[src/rtl/lvds_link_pkg.sv]
// Shared definitions for the LVDS I/Q link: frame layout, sync markers and link states.
// Used by both the transmit framer and the receive deframer.
package lvds_link_pkg;

  localparam logic [1:0] SYNC_HI        = 2'b10;
  localparam logic [1:0] SYNC_LO        = 2'b01;
  localparam int         SAMPLE_W       = 13;
  localparam int         FRAME_W        = 32;
  localparam int         SYMS_PER_FRAME = 16;

  localparam logic [FRAME_W-1:0] EOM_FRAME  = 32'h8000_4000;
  localparam logic [FRAME_W-1:0] ZERO_FRAME = 32'h0000_0000;

  typedef enum logic [1:0] {
    IDLE = 2'd0,
    PRE  = 2'd1,
    DATA = 2'd2,
    EOM  = 2'd3
  } link_state_e;

  // The marker bits after I and after Q are what the receiver locks onto.
  function automatic logic [FRAME_W-1:0] build_frame(
    input logic [SAMPLE_W-1:0] i,
    input logic [SAMPLE_W-1:0] q
  );
    return {SYNC_HI, i, 1'b1, SYNC_LO, q, 1'b0};
  endfunction

endpackage

[src/rtl/lvds_frame_shifter.sv]
// 32-bit frame serialiser: loads a frame every 16 clocks and shifts it out two bits per clock,
// MSB of each pair on tx_d[0]. The symbol counter free-runs so alignment survives every state.
module lvds_frame_shifter
  import lvds_link_pkg::*;
(
  input  logic               clk,
  input  logic               reset_n,
  input  logic [FRAME_W-1:0] frame_in,
  output logic               boundary,
  output logic [1:0]         tx_d,
  output logic               frame_start
);

  localparam logic [3:0] LAST_SYM = 4'(SYMS_PER_FRAME - 1);

  logic [3:0]         sym_cnt_q, sym_cnt_d;
  logic [FRAME_W-1:0] sh_q, sh_d;
  logic [1:0]         tx_d_q, tx_d_d;
  logic               frame_start_q, frame_start_d;
  logic [FRAME_W-1:0] src_s;

  assign boundary    = (sym_cnt_q == LAST_SYM);
  assign tx_d        = tx_d_q;
  assign frame_start = frame_start_q;

  // Symbol 0 of a freshly loaded frame goes straight to the output register.
  always_comb begin
    if (boundary) begin
      src_s = frame_in;
    end else begin
      src_s = sh_q;
    end
    sym_cnt_d     = sym_cnt_q + 4'd1;
    tx_d_d        = {src_s[FRAME_W-2], src_s[FRAME_W-1]};
    sh_d          = {src_s[FRAME_W-3:0], 2'b00};
    frame_start_d = boundary;
  end

  // Shift/output registers; reset forces the line to zero at once.
  always_ff @(posedge clk or negedge reset_n) begin
    if (!reset_n) begin
      sym_cnt_q     <= 4'd0;
      sh_q          <= ZERO_FRAME;
      tx_d_q        <= 2'b00;
      frame_start_q <= 1'b0;
    end else begin
      sym_cnt_q     <= sym_cnt_d;
      sh_q          <= sh_d;
      tx_d_q        <= tx_d_d;
      frame_start_q <= frame_start_d;
    end
  end

endmodule

[src/rtl/lvds_iq_framer.sv]
// Transmit framer for the LVDS I/Q link: sequences idle, preamble, data and end-of-message
// frames on 16-symbol boundaries and hands them to the 2-bit serialiser.
module lvds_iq_framer
  import lvds_link_pkg::*;
#(
  parameter int PRE_FRAMES = 1
) (
  input  logic                clk,
  input  logic                reset_n,
  input  logic                enable,
  input  logic                s_valid,
  input  logic [SAMPLE_W-1:0] s_i,
  input  logic [SAMPLE_W-1:0] s_q,
  input  logic                s_last,
  output logic                s_ready,
  output logic [1:0]          tx_d,
  output logic                frame_start,
  output logic                busy,
  output logic                done,
  output logic [7:0]          underrun_cnt
);

  localparam logic [3:0] PRE_LAST = 4'(PRE_FRAMES - 1);

  link_state_e        state_q, state_d;
  logic [3:0]         pre_cnt_q, pre_cnt_d;
  logic               last_q, last_d;
  logic [7:0]         underrun_q, underrun_d;
  logic               busy_q, busy_d;
  logic               done_q, done_d;
  logic [FRAME_W-1:0] frame_s;
  logic               boundary_s;
  logic               ready_s;

  lvds_frame_shifter u_shifter (
    .clk         (clk),
    .reset_n     (reset_n),
    .frame_in    (frame_s),
    .boundary    (boundary_s),
    .tx_d        (tx_d),
    .frame_start (frame_start)
  );

  assign s_ready      = ready_s;
  assign busy         = busy_q;
  assign done         = done_q;
  assign underrun_cnt = underrun_q;

  // Ready is decided from state and enable only, so the source may wait on it.
  always_comb begin
    ready_s = 1'b0;
    if (boundary_s) begin
      case (state_q)
        PRE:     ready_s = enable && (pre_cnt_q == PRE_LAST);
        DATA:    ready_s = enable && !last_q;
        default: ready_s = 1'b0;
      endcase
    end else begin
      ready_s = 1'b0;
    end
  end

  // Boundary decisions: next state and the frame that occupies the next 16 symbols.
  always_comb begin
    state_d    = state_q;
    pre_cnt_d  = pre_cnt_q;
    last_d     = last_q;
    underrun_d = underrun_q;
    done_d     = 1'b0;
    frame_s    = ZERO_FRAME;
    if (boundary_s) begin
      case (state_q)
        IDLE: begin
          if (enable && s_valid) begin
            state_d   = PRE;
            pre_cnt_d = 4'd0;
          end else begin
            state_d = IDLE;
          end
        end
        PRE: begin
          if (!enable) begin
            state_d = IDLE;
          end else if (pre_cnt_q != PRE_LAST) begin
            pre_cnt_d = pre_cnt_q + 4'd1;
          end else if (s_valid) begin
            state_d = DATA;
            frame_s = build_frame(s_i, s_q);
            last_d  = s_last;
          end else begin
            state_d = PRE;
          end
        end
        DATA: begin
          if (last_q || !enable) begin
            state_d = EOM;
            frame_s = EOM_FRAME;
          end else if (s_valid) begin
            frame_s = build_frame(s_i, s_q);
            last_d  = s_last;
          end else if (underrun_q != 8'hFF) begin
            underrun_d = underrun_q + 8'd1;
          end else begin
            underrun_d = underrun_q;
          end
        end
        EOM: begin
          state_d = IDLE;
          done_d  = 1'b1;
        end
        default: state_d = IDLE;
      endcase
    end else begin
      state_d = state_q;
    end
    busy_d = (state_d != IDLE);
  end

  // Control and status registers.
  always_ff @(posedge clk or negedge reset_n) begin
    if (!reset_n) begin
      state_q    <= IDLE;
      pre_cnt_q  <= 4'd0;
      last_q     <= 1'b0;
      underrun_q <= 8'd0;
      busy_q     <= 1'b0;
      done_q     <= 1'b0;
    end else begin
      state_q    <= state_d;
      pre_cnt_q  <= pre_cnt_d;
      last_q     <= last_d;
      underrun_q <= underrun_d;
      busy_q     <= busy_d;
      done_q     <= done_d;
    end
  end

endmodule

[config.mk]
export PLATFORM = asap7
export DESIGN_NAME = lvds_iq_framer
export DESIGN_NICKNAME = d
export VERILOG_FILES = /design/src/rtl/lvds_link_pkg.sv /design/src/rtl/lvds_frame_shifter.sv /design/src/rtl/lvds_iq_framer.sv
export SDC_FILE = /design/constraint.sdc
export NUM_CORES = 1
export LEC_CHECK = 0
export ABC_CLOCK_PERIOD_IN_PS = 380
export BUFFER_PORTS_ARGS = -buffer_cell BUFx4_ASAP7_75t_R
export CAP_MARGIN = 20
export CORE_ASPECT_RATIO = 1.1
export CORE_MARGIN = 1
export CORE_UTILIZATION = 57
export CORNER = TC
export CTS_CLUSTER_SIZE = 25
export DETAILED_ROUTE_END_ITERATION = 7
export HOLD_SLACK_MARGIN = 5.0
export PLACE_DENSITY_LB_ADDON = 0.2
export SETUP_SLACK_MARGIN = 30.0
export SYNTH_ARGS = -nofsm -noshare
export SYNTH_HDL_FRONTEND = slang
export SYNTH_SLANG_ARGS = --single-unit
export TNS_END_PERCENT = 50
[constraint.sdc]
# times in ps, capacitances in fF
create_clock -name clk -period 380 [get_ports clk]
set_clock_uncertainty 15 [all_clocks]
set_input_delay 19 -clock clk [delete_from_list [all_inputs] [get_ports clk]]
set_output_delay 19 -clock clk [all_outputs]
set_load 0.5 [all_outputs]
## Word-level counts from Yosys, hierarchy flattened

Cells that the tools add are included.

| storage, ports and cells | value |
|---|---|
| input bits | 31 |
| output and inout bits | 14 |
| flip-flop bits (word level) | 54 |

| operators by class | value |
|---|---|
| mux-type cells | 26 |
| bitwise operators | 2 |
| reduce and logical (&&, ||, !) cells | 15 |
| add/subtract/negate cells | 3 |
| eq/ne operators | 10 |

Operators with widths:

| operator | number |
|---|---|
| 32-bit two-way mux | 5 |
| 32-bit one-hot mux with 2 select lines | 1 |
| 5-bit AND reduction | 3 |
| 4-bit two-way mux | 3 |
| 2-bit two-way mux | 5 |
| 2-bit inequality test, second input constant | 5 |
| 4-bit by 1-bit adder with 4-bit output, second input constant | 2 |
| 8-bit by 1-bit adder with 8-bit output, second input constant | 1 |
| 1-bit two-way mux | 8 |
| 8-bit inequality test, second input constant | 1 |
| 2-bit one-hot mux with 4 select lines | 1 |
| 4-bit one-hot mux with 2 select lines | 1 |
| 2-bit nonzero test | 3 |
| 2-bit == test, second input constant | 2 |
| 4-bit == test, second input constant | 1 |
| 4-bit logical NOT | 1 |
| 1-bit one-hot mux with 2 select lines | 2 |
| 4-bit nonzero test | 1 |
| 1-bit logical AND | 3 |
| 2-bit by 1-bit == test with 1-bit output, second input constant | 1 |
| 1-bit logical NOT | 2 |
| 2-bit logical NOT | 1 |
| 1-bit inverter | 2 |
| 1-bit logical OR | 1 |

## Longest topological paths before layout

Gate-level depths: netlist of run 1.

| depth | value |
|---|---|
| depth after elaboration | 6 |
| gate-level depth with buffers | 7 |
| mapped depth without buffers | 4 |

## Modules after synthesis

A second synthesis of run 1 with hierarchy kept.

| unflattened totals | value |
|---|---|
| cells, all modules | 259 |
| area, all modules | 41.261 µm² |

Modules (own cells, without submodules):

| module | sequential area each (µm²) | cells each | area an instance (µm²) | instances |
|---|---|---|---|---|
| lvds_frame_shifter | 14.026 | 117 | 22.016 | 1 |
| lvds_iq_framer | 6.444 | 142 | 19.246 | 1 |

## Least setup slack after synthesis of run 1

Ideal clock, no wire load.

| timing path | value |
|---|---|
| path type | register to register |
| from | register u_shifter.sym_cnt_q[0] |
| to | register underrun_q[1] (netlist: underrun_cnt[1]) |
| arrival time | 265.0 ps |
| required time | 339.8 ps |
| cell stages (with the launch flop) | 7 |
| buffers on the path | 2 |
| slack | 74.8 ps |
| setup time | 25.2 ps |
| cells stage by stage | DFFASRHQNx1 -> OR4x1 -> BUFx6f -> OR5x1 -> BUFx6f -> OR3x1 -> XNOR2x1 |

| on the way | value |
|---|---|
| word-level cells in the longest chain between the ends | 2 |

Ends and longest elaborated chain:

| what | RTL line | text |
|---|---|---|
| from (decl) | lvds_frame_shifter.sv:16 | `logic [3:0] sym_cnt_q, sym_cnt_d;` |
| from (signal assigned) | lvds_frame_shifter.sv:47 | `sym_cnt_q <= sym_cnt_d;` |
| 4-bit == test | lvds_frame_shifter.sv:22 | `assign boundary = (sym_cnt_q == LAST_SYM);` |
| 5-bit AND reduction (no line) | - |  |
| to (signal assigned) | lvds_iq_framer.sv:132 | `underrun_q <= underrun_d;` |
| to (decl) | lvds_iq_framer.sv:28 | `logic [7:0] underrun_q, underrun_d;` |

Every way passes these cells.
A chain may end at the register's enable or synchronous reset.

## Final worst setup path of run 1

| timing path | value |
|---|---|
| from | register u_shifter.sym_cnt_q[2] |
| to | output s_ready |

| on the way | value |
|---|---|
| word-level cells in the longest chain between the ends | 2 |

Ends and longest elaborated chain:

| what | RTL line | text |
|---|---|---|
| 4-bit == test | lvds_frame_shifter.sv:22 |  |
| via boundary_s | lvds_iq_framer.sv:32 | `logic boundary_s;` |
| 1-bit two-way mux | lvds_iq_framer.sv:52 | `if (boundary_s) begin` |
| to (decl) | lvds_iq_framer.sv:15 | `output logic s_ready,` |

The timed path passes the listed nets, and every way through them passes these cells.

==> results.tsv, run 1 <==
metric	value	unit
status	complete, no violations	
synthesis.area	36.0	µm²
grt.overflow.total	0	
rsz0062_at_grt	no	
slew-limit-headroom	28.5	%
clk_latency	61	ps
grt_pass1_wl	1210	µm
syn_area_per_cell	0.159	µm²
place_ws	64.4	ps
grt_max_degree	54	
dr.pass1.iters	3	
cp.depth	5	
crit_arrival	298	ps
m3WireLength	391	µm
drc	0	
cts_buffer_depth	2	
wl_m2	242	µm
synth_top_area_share	55.9	%
ys_ff_latch	53	
post-route-period-util	87.4	%
clock_sinks	53	
drv_slew	0	
syn_inst	226	
dr_total_vias	2834	
min_period	332	ps
ys_warn_count	1	
min_from	s_i[8]	
required	346	ps
start_util	59.1	%
cpMaxStageDelayCell	DFFASRHQNx1	
hold_violations	0	
drt-initial-drc-count	46	
synth_commonest_cells	DFFASRHQNx1, INVx1, AO22x1	
max_freq	3010	MHz
design_area	51.2	µm²
wl_per_cell	1.57	µm
die_w	9.57	µm
rr_startpoint	u_shifter.sym_cnt_q[2]	
yosysTopAreaCell	DFFASRHQNx1	
grt_pass1_vias	2704	
drt_wl_total	743	µm
io_pins	45	
cellLeakagePower	0.0381	µW
vdd_drop_max	1.75	mV
clk_pin_slew	53	ps
crit_fanout	35	
dr_wl_m4	84	µm
setup-tns-final	0	ps
cts_root_buf	BUFx2	
die_area	98.9	µm²
grt_util_all_layers	9.48	%
setup_viol	0	
holdPathEnd	u_shifter.sh_q[27]	
tightest_slew	229	ps
placed_cell_area	43.4	µm²
synth_cell_types	28	
hpwlAfterDp	427	µm
ys_seq_area_share	55.9	%
synthFlopType	DFFASRHQNx1	
hold_ws	9.63	ps
num-fill-cells	213	
p_total	244	µW
startpoint_type	flip-flop	
cts_max_level	2	
critPathKind	reg -> out	
cts-buffers-inserted	5	
synth.most_common_cell	DFFASRHQNx1	
holdCritPathClass	in -> reg	
rows	30	
r2r_end	u_shifter.sh_q[26]	
end_kind	output pin	
detail-route-antenna-nets	0	
numPortBuffers	44	
rr_worst_depth	6	
core_area	60.8	µm²
holdPathStages	5	
place_congestion	0.548	
fin_ws	47.7	ps
crit_path_cell_trace	OR4x1 -> BUFx4f -> INVx3 -> AND3x1 -> BUFx4	
p_per_area	4760	mW/mm²
nets	442	
drive_above_1_share	42.2	%
cp_top_family	buffers and inverters	
slowest_delay	76	ps
num_antenna_cells	0	
rrSetupSlack	51	ps
synth_area_leaders	DFFASRHQNx1, AO22x1, INVx1, OA21x2, NOR2x1	
synthArstFlopShare	100	%
syn_to_final_growth	42.5	%
routed.top_layer	M5	
fp.dieH	10.3	µm
maxCapViolCount	0	
worst-path-buf-inv	3	
tritoncts	built	
via_per_inst	6.00	
-- worst max-delay path by stage --
stage | start | to | slack, ps
finish | u_shifter.sym_cnt_q[2] | s_ready | 48
global route | u_shifter.sym_cnt_q[2] | s_ready | 37
CTS | u_shifter.sym_cnt_q[2] | s_ready | 32
detailed placement | u_shifter.sym_cnt_q[0] | u_shifter.sh_q[21] | 64
global placement | u_shifter.sym_cnt_q[0] | u_shifter.sh_q[31] | 67
floorplan | u_shifter.sym_cnt_q[0] | underrun_cnt[1] | 75
-- logic make-up after synthesis --
| group | Yosys count | synth area share, % |
|---|---|---|
| AOI/OAI and AO/OA | 56 | 18.8 |
| xor gates and xnor gates | 4 | 1.82 |
| buffers and inverters | 61 | 9.08 |
| DFF | 53 | 55.9 |
| other | 1 | 0.122 |
| and+or+nand+nor | 51 | 14.3 |
-- state kept, by name (all words and copies together), names as in the netlist --
name                   count
u_shifter.sh_q            29
underrun_cnt               8
pre_cnt_q                  4
u_shifter.sym_cnt_q        4
state_q                    2
u_shifter.tx_d             2
busy                       1
done                       1
last_q                     1
u_shifter.frame_start      1
-- where the power goes --
part	internal, µW	switching (µW)
combinational	26.3	21.1
sequential	108	4.72
clock	27.9	55.7
-- through the flow --
| stage | cells | utilization (%) |
|---|---|---|
| 6_report | 472 | 84.3 |
| 5_1_grt | 472 | 84.3 |
| 4_1_cts | 466 | 83.3 |
| 3_5_place_dp | 370 | 71.4 |
| 3_3_place_gp | 370 | 71.4 |
| 2_1_floorplan | 278 | - |
-- worst min-delay path, stage by stage --
cell and delay (ps):
BUFx2 15, BUFx4 24, BUFx2 18, AO22x1 18, BUFx2 18
-- layout make-up --
class                      instances  area [µm²]  share of cell area (%)
timing repair buffer             140        11.7                    22.8
sequential                        53        20.1                    39.2
clock buffer                       6       0.569                    1.11
multi-input combinational        111        12.6                    24.5
inverter                          47        2.08                    4.07
tap                               60        1.75                    3.41
clock inverter                     2       0.204                   0.398
tie                               53        2.32                    4.52
-- placed cells by master (no fill, tap or decap) --
master	instances
NOR3x1	4
AO22x1	25
DFFASRHQNx1	53
INVx6	1
AND4x1	2
OR2x2	3
OR4x1	2
AND3x1	2
NOR2x1	9
INVx1	46
NAND2x1	4
OA21x2	10
TIEHIx1	53
AND2x2	6
BUFx4	44
OR3x1	9
OR5x1	6
OAI21x1	6
AO21x1	8
OA211x2	2
AOI22x1	1
BUFx2	91
INVx3	1
INVx4	1
XNOR2x1	1
AO211x2	1
AND5x1	3
AO221x1	3
NAND3x1	1
BUFx4f	1
XOR2x2	3
BUFx3	9
BUFx10	1
-- metal layers --
metal / vias to the layer above / GRT usage (%)
M1: 1073 / -
M2: 1525 / 19.5
M3: 208 / 20.1
M4: 28 / 3.83
M5: 0 / 2.79
M6: 0 / 0
M7: - / 0
-- timing repair --
| item | CTS | global route |
|---|---|---|
| pin swaps | 0 | 0 |
| hold buffers | 86 | 0 |
| setup endpoints to repair | 1 | 1 |
| setup buffers | 2 | 6 |
| hold endpoints to repair | 83 | 0 |
| gates resized for setup | 1 | 3 |
Note: power is estimated with default switching activity, not from simulation.
==> run 2: changes to the inputs <==
- RECOVER_POWER: default -> 100
- SLEW_MARGIN: default -> 10
==> results.tsv, run 2 (synthesis gave the netlist of run 1 again) <==
metric	value	unit
status	complete, no violations	
grt.overflow.total	0	
largest_register	u_shifter.sh_q	
wl_m2	242	µm
crit_arrival	298	ps
drv_slew	0	
comb_power_share	19.4	%
drc	0	
tightest_slew	229	ps
setup-tns-final	0	ps
final_util	84.2	%
most-common-layout-cells	BUFx2, DFFASRHQNx1, TIEHIx1	
end_kind	output pin	
nets	442	
cpMaxStageDelayCell	DFFASRHQNx1	
crit_path_cell_trace	OR4x1 -> BUFx4f -> INVx3 -> AND3x1 -> BUFx4	
num-fill-cells	213	
clk_latency	61	ps
p_int	162	µW
slowest_delay	76	ps
fp.dieH	10.3	µm
grt_max_degree	54	
io_pins	45	
pwr-share-clk	34.3	%
num_antenna_cells	0	
crit_fanout	35	
hpwlAfterDp	427	µm
fin_ws	47.7	ps
clock_sinks	53	
drt_wl_total	743	µm
dr_wl_m4	84	µm
instances_no_fill	472	
wl_per_cell	1.57	µm
cts_root_buf	BUFx2	
die_area	98.9	µm²
min_period	332	ps
place_congestion	0.548	
syn_to_final_growth	42.5	%
p_switching	81.5	µW
largest_reg_flops	29	
via_per_inst	6.00	
startpoint_type	flip-flop	
hold_violations	0	
m3WireLength	391	µm
setup_viol	0	
dr_total_vias	2834	
dr.pass1.iters	3	
vdd_drop_max	1.75	mV
rows	30	
grt_pass1_wl	1210	µm
cts_buffer_depth	2	
post-route-period-util	87.4	%
slew-limit-headroom	28.5	%
core_area	60.8	µm²
cellLeakagePower	0.0380	µW
grt_util_all_layers	9.48	%
detail-route-antenna-nets	0	
cts-buffers-inserted	5	
drt-initial-drc-count	46	
critPathKind	reg -> out	
p_sw_share	33.4	%
final_common_cell	BUFx2	
tritoncts	built	
place_ws	64.4	ps
maxCapViolCount	0	
rsz0062_at_grt	no	
p_per_area	4760	mW/mm²
cts_max_level	2	
required	346	ps
grt_pass1_vias	2704	
max_freq	3010	MHz
clk_pin_slew	53	ps
pwr-share-seq	46.3	%
drive_above_1_share	42.2	%
place_inst	370	
die_w	9.57	µm
holdCritPathClass	in -> reg	
numPortBuffers	44	
start_util	59.1	%
[run 2: cell count changes in the layout (fill, tap and decap cells not counted)]
cell | before | now
BUFx2 | 91 | 92
BUFx3 | 9 | 8
[run 2: worst paths after layout]
kind                                        start            endpoint  slack (ps)  cells past startpoint
max                        u_shifter.sym_cnt_q[2]             s_ready          48                      5
min                                        s_i[8]  u_shifter.sh_q[27]          10                      5
max reg2reg                u_shifter.sym_cnt_q[2]  u_shifter.sh_q[26]          51                      6
min reg2reg                    u_shifter.sh_q[30]   u_shifter.tx_d[1]          36                      1
max in group asynchronous                 reset_n  u_shifter.sh_q[12]         284                      3
min in group asynchronous                 reset_n              last_q          18                      3
[run 2: critical path: cells and delay by family (launching register included)]
| kind | cells | cell delay, ps |
|---|---|---|
| buffers and inverters | 3 | 83 |
| DFF | 1 | 76 |
| and+or+nand+nor | 2 | 74 |
[run 2: cell type report]
class | count | area (µm²) | share of cell area, %
multi-input combinational | 111 | 12.6 | 24.5
inverter | 47 | 2.08 | 4.07
sequential | 53 | 20.1 | 39.2
tie | 53 | 2.32 | 4.53
timing repair buffer | 140 | 11.6 | 22.7
clock inverter | 2 | 0.204 | 0.399
clock buffer | 6 | 0.569 | 1.11
tap | 60 | 1.75 | 3.42
[run 2: timing repair]
action,CTS,global route
gates resized for setup,1,3
hold buffers,86,0
hold endpoints to repair,83,0
setup endpoints to repair,1,1
setup buffers,2,6
[run 2: metrics by stage]
step / area (µm²) / hold WS, ps / total power [µW]
floorplan: 38.2 / -17.2 / 136
global placement: 43.4 / 32.6 / 149
detailed placement: 43.4 / 32.8 / 150
CTS: 50.7 / 9.79 / 241
global route: 51.2 / 8.39 / 250
finish: 51.2 / 9.63 / 244
[run 2: per-layer routing]
layer / part of all wire [%] / vias to the layer above / GRT usage (%)
M7: 0 / - / 0
M6: 0 / 0 / 0
M5: 3.2 / 0 / 2.79
M4: 11 / 28 / 3.83
M3: 53 / 208 / 20.1
M2: 33 / 1525 / 19.5
M1: - / 1073 / -
[run 2: power groups by stage]
stage                     Sequential [µW]  Clock (µW)  Combinational (µW)
final                                 113        83.6                47.4
after floorplan                       115           0                20.4
after CTS                             113        82.9                45.5
after global placement                117           0                32.6
after global routing                  113        86.8                49.5
after detailed placement              117           0                32.7
==> run 3: changes to the inputs <==
- CORE_ASPECT_RATIO: 1.1 -> 1.25
==> results.tsv, run 3 (synthesis gave the netlist of run 1 again) <==
metric	value	unit
status	complete, no violations	
rrSetupSlack	50	ps
tightest_slew	232	ps
crit_fanout	35	
cpMaxStageDelayCell	DFFASRHQNx1	
hold_violations	0	
cellLeakagePower	0.0376	µW
m3WireLength	429	µm
detail-route-antenna-nets	0	
post-route-period-util	91.7	%
fp.dieH	10.9	µm
place_inst	374	
place_ws	63.6	ps
largest_reg_flops	29	
maxCapViolCount	0	
largest_register	u_shifter.sh_q	
cts-buffers-inserted	5	
routed.top_layer	M5	
startpoint_type	flip-flop	
syn_to_final_growth	42.3	%
grt_pass1_vias	2712	
fin_ws	31.6	ps
start_util	58.8	%
cts_buffer_depth	2	
dr_wl_m4	83	µm
holdCritPathClass	in -> reg	
nets	441	
setup_viol	0	
cts_root_buf	BUFx2	
tritoncts	built	
die_w	9.10	µm
instances_no_fill	475	
crit_arrival	314	ps
rsz0062_at_grt	no	
vdd_drop_max	2.04	mV
final_common_cell	BUFx2	
cts_max_level	2	
dr_total_vias	2857	
grt_max_degree	54	
drt-initial-drc-count	71	
end_kind	output pin	
slew-limit-headroom	27.5	%
via_per_inst	6.01	
drv_slew	0	
grt_util_all_layers	10.3	%
drt_wl_total	789	µm
setup-tns-final	0	ps
drc	0	
crit_path_cell_trace	OR4x1 -> BUFx4f -> INVx1 -> AND3x1 -> BUFx4	
wl_m2	244	µm
p_per_area	4700	mW/mm²
clk_pin_slew	51	ps
die_area	99.0	µm²
max_freq	2870	MHz
clk_latency	60	ps
slowest_delay	77	ps
place_congestion	0.524	
num_antenna_cells	0	
numPortBuffers	44	
grt_pass1_wl	1290	µm
min_period	348	ps
core_area	61.1	µm²
wl_per_cell	1.66	µm
dr.pass1.iters	4	
io_pins	45	
most-common-layout-cells	BUFx2, DFFASRHQNx1, TIEHIx1	
grt.overflow.total	0	
rows	32	
critPathKind	reg -> out	
hpwlAfterDp	404	µm
required	346	ps
clock_sinks	53	
drive_above_1_share	41.8	%
-- run 3: critical path: cells and delay by family, from the launching register on --
family | cells | cell delay [ps]
and+or+nand+nor | 2 | 77
buffers and inverters | 3 | 100
DFF | 1 | 77
-- run 3: where the power goes --
part	switching [µW]	internal (µW)	leakage [µW]	total, µW
clock	53.0	26.8	0.000801	79.8
sequential	4.58	108	0.00805	113
combinational	21.6	26.2	0.0287	47.9
-- run 3: area by class of cell --
type	count	area [µm²]
sequential	53	20.1
multi-input combinational	111	12.6
timing repair buffer	139	11.5
fill	223	9.97
tie	53	2.32
inverter	47	2.06
tap	64	1.87
clock buffer	6	0.569
clock inverter	2	0.146
-- run 3: worst paths after layout --
path,start,endpoint,cells after the start
setup / recovery,u_shifter.sym_cnt_q[1],s_ready,5
hold / removal,s_i[0],u_shifter.sh_q[19],5
setup reg to reg,u_shifter.sym_cnt_q[1],u_shifter.sh_q[15],6
hold reg to reg,u_shifter.sh_q[30],u_shifter.tx_d[1],1
max in group asynchronous,reset_n,busy,3
min in group asynchronous,reset_n,u_shifter.sh_q[5],3
-- run 3: metrics by stage --
step / util, % / hold slack [ps] / instance area (µm²) / total power (µW)
2_1_floorplan: - / -17.2 / 38.2 / 136
3_3_place_gp: 71.3 / 33.1 / 43.6 / 149
3_5_place_dp: 71.3 / 32.5 / 43.6 / 149
4_1_cts: 82.8 / 10.8 / 50.6 / 238
5_1_grt: 83.7 / 9.42 / 51.1 / 246
6_report: 83.7 / 11.0 / 51.1 / 240
-- run 3: metal layers --
layer / GRT usage [%] / vias to the layer above
M1: - / 1071
M2: 22.0 / 1539
M3: 21.9 / 220
M4: 2.98 / 27
M5: 3.34 / 0
M6: 0 / 0
M7: 0 / -
-- run 3: timing repair --
| action | in CTS | in global routing |
|---|---|---|
| resized for setup | 1 | 2 |
| setup buffers | 1 | 6 |
| setup endpoints to repair | 1 | 11 |
| hold buffers | 86 | 0 |
| hold endpoints to repair | 83 | 0 |
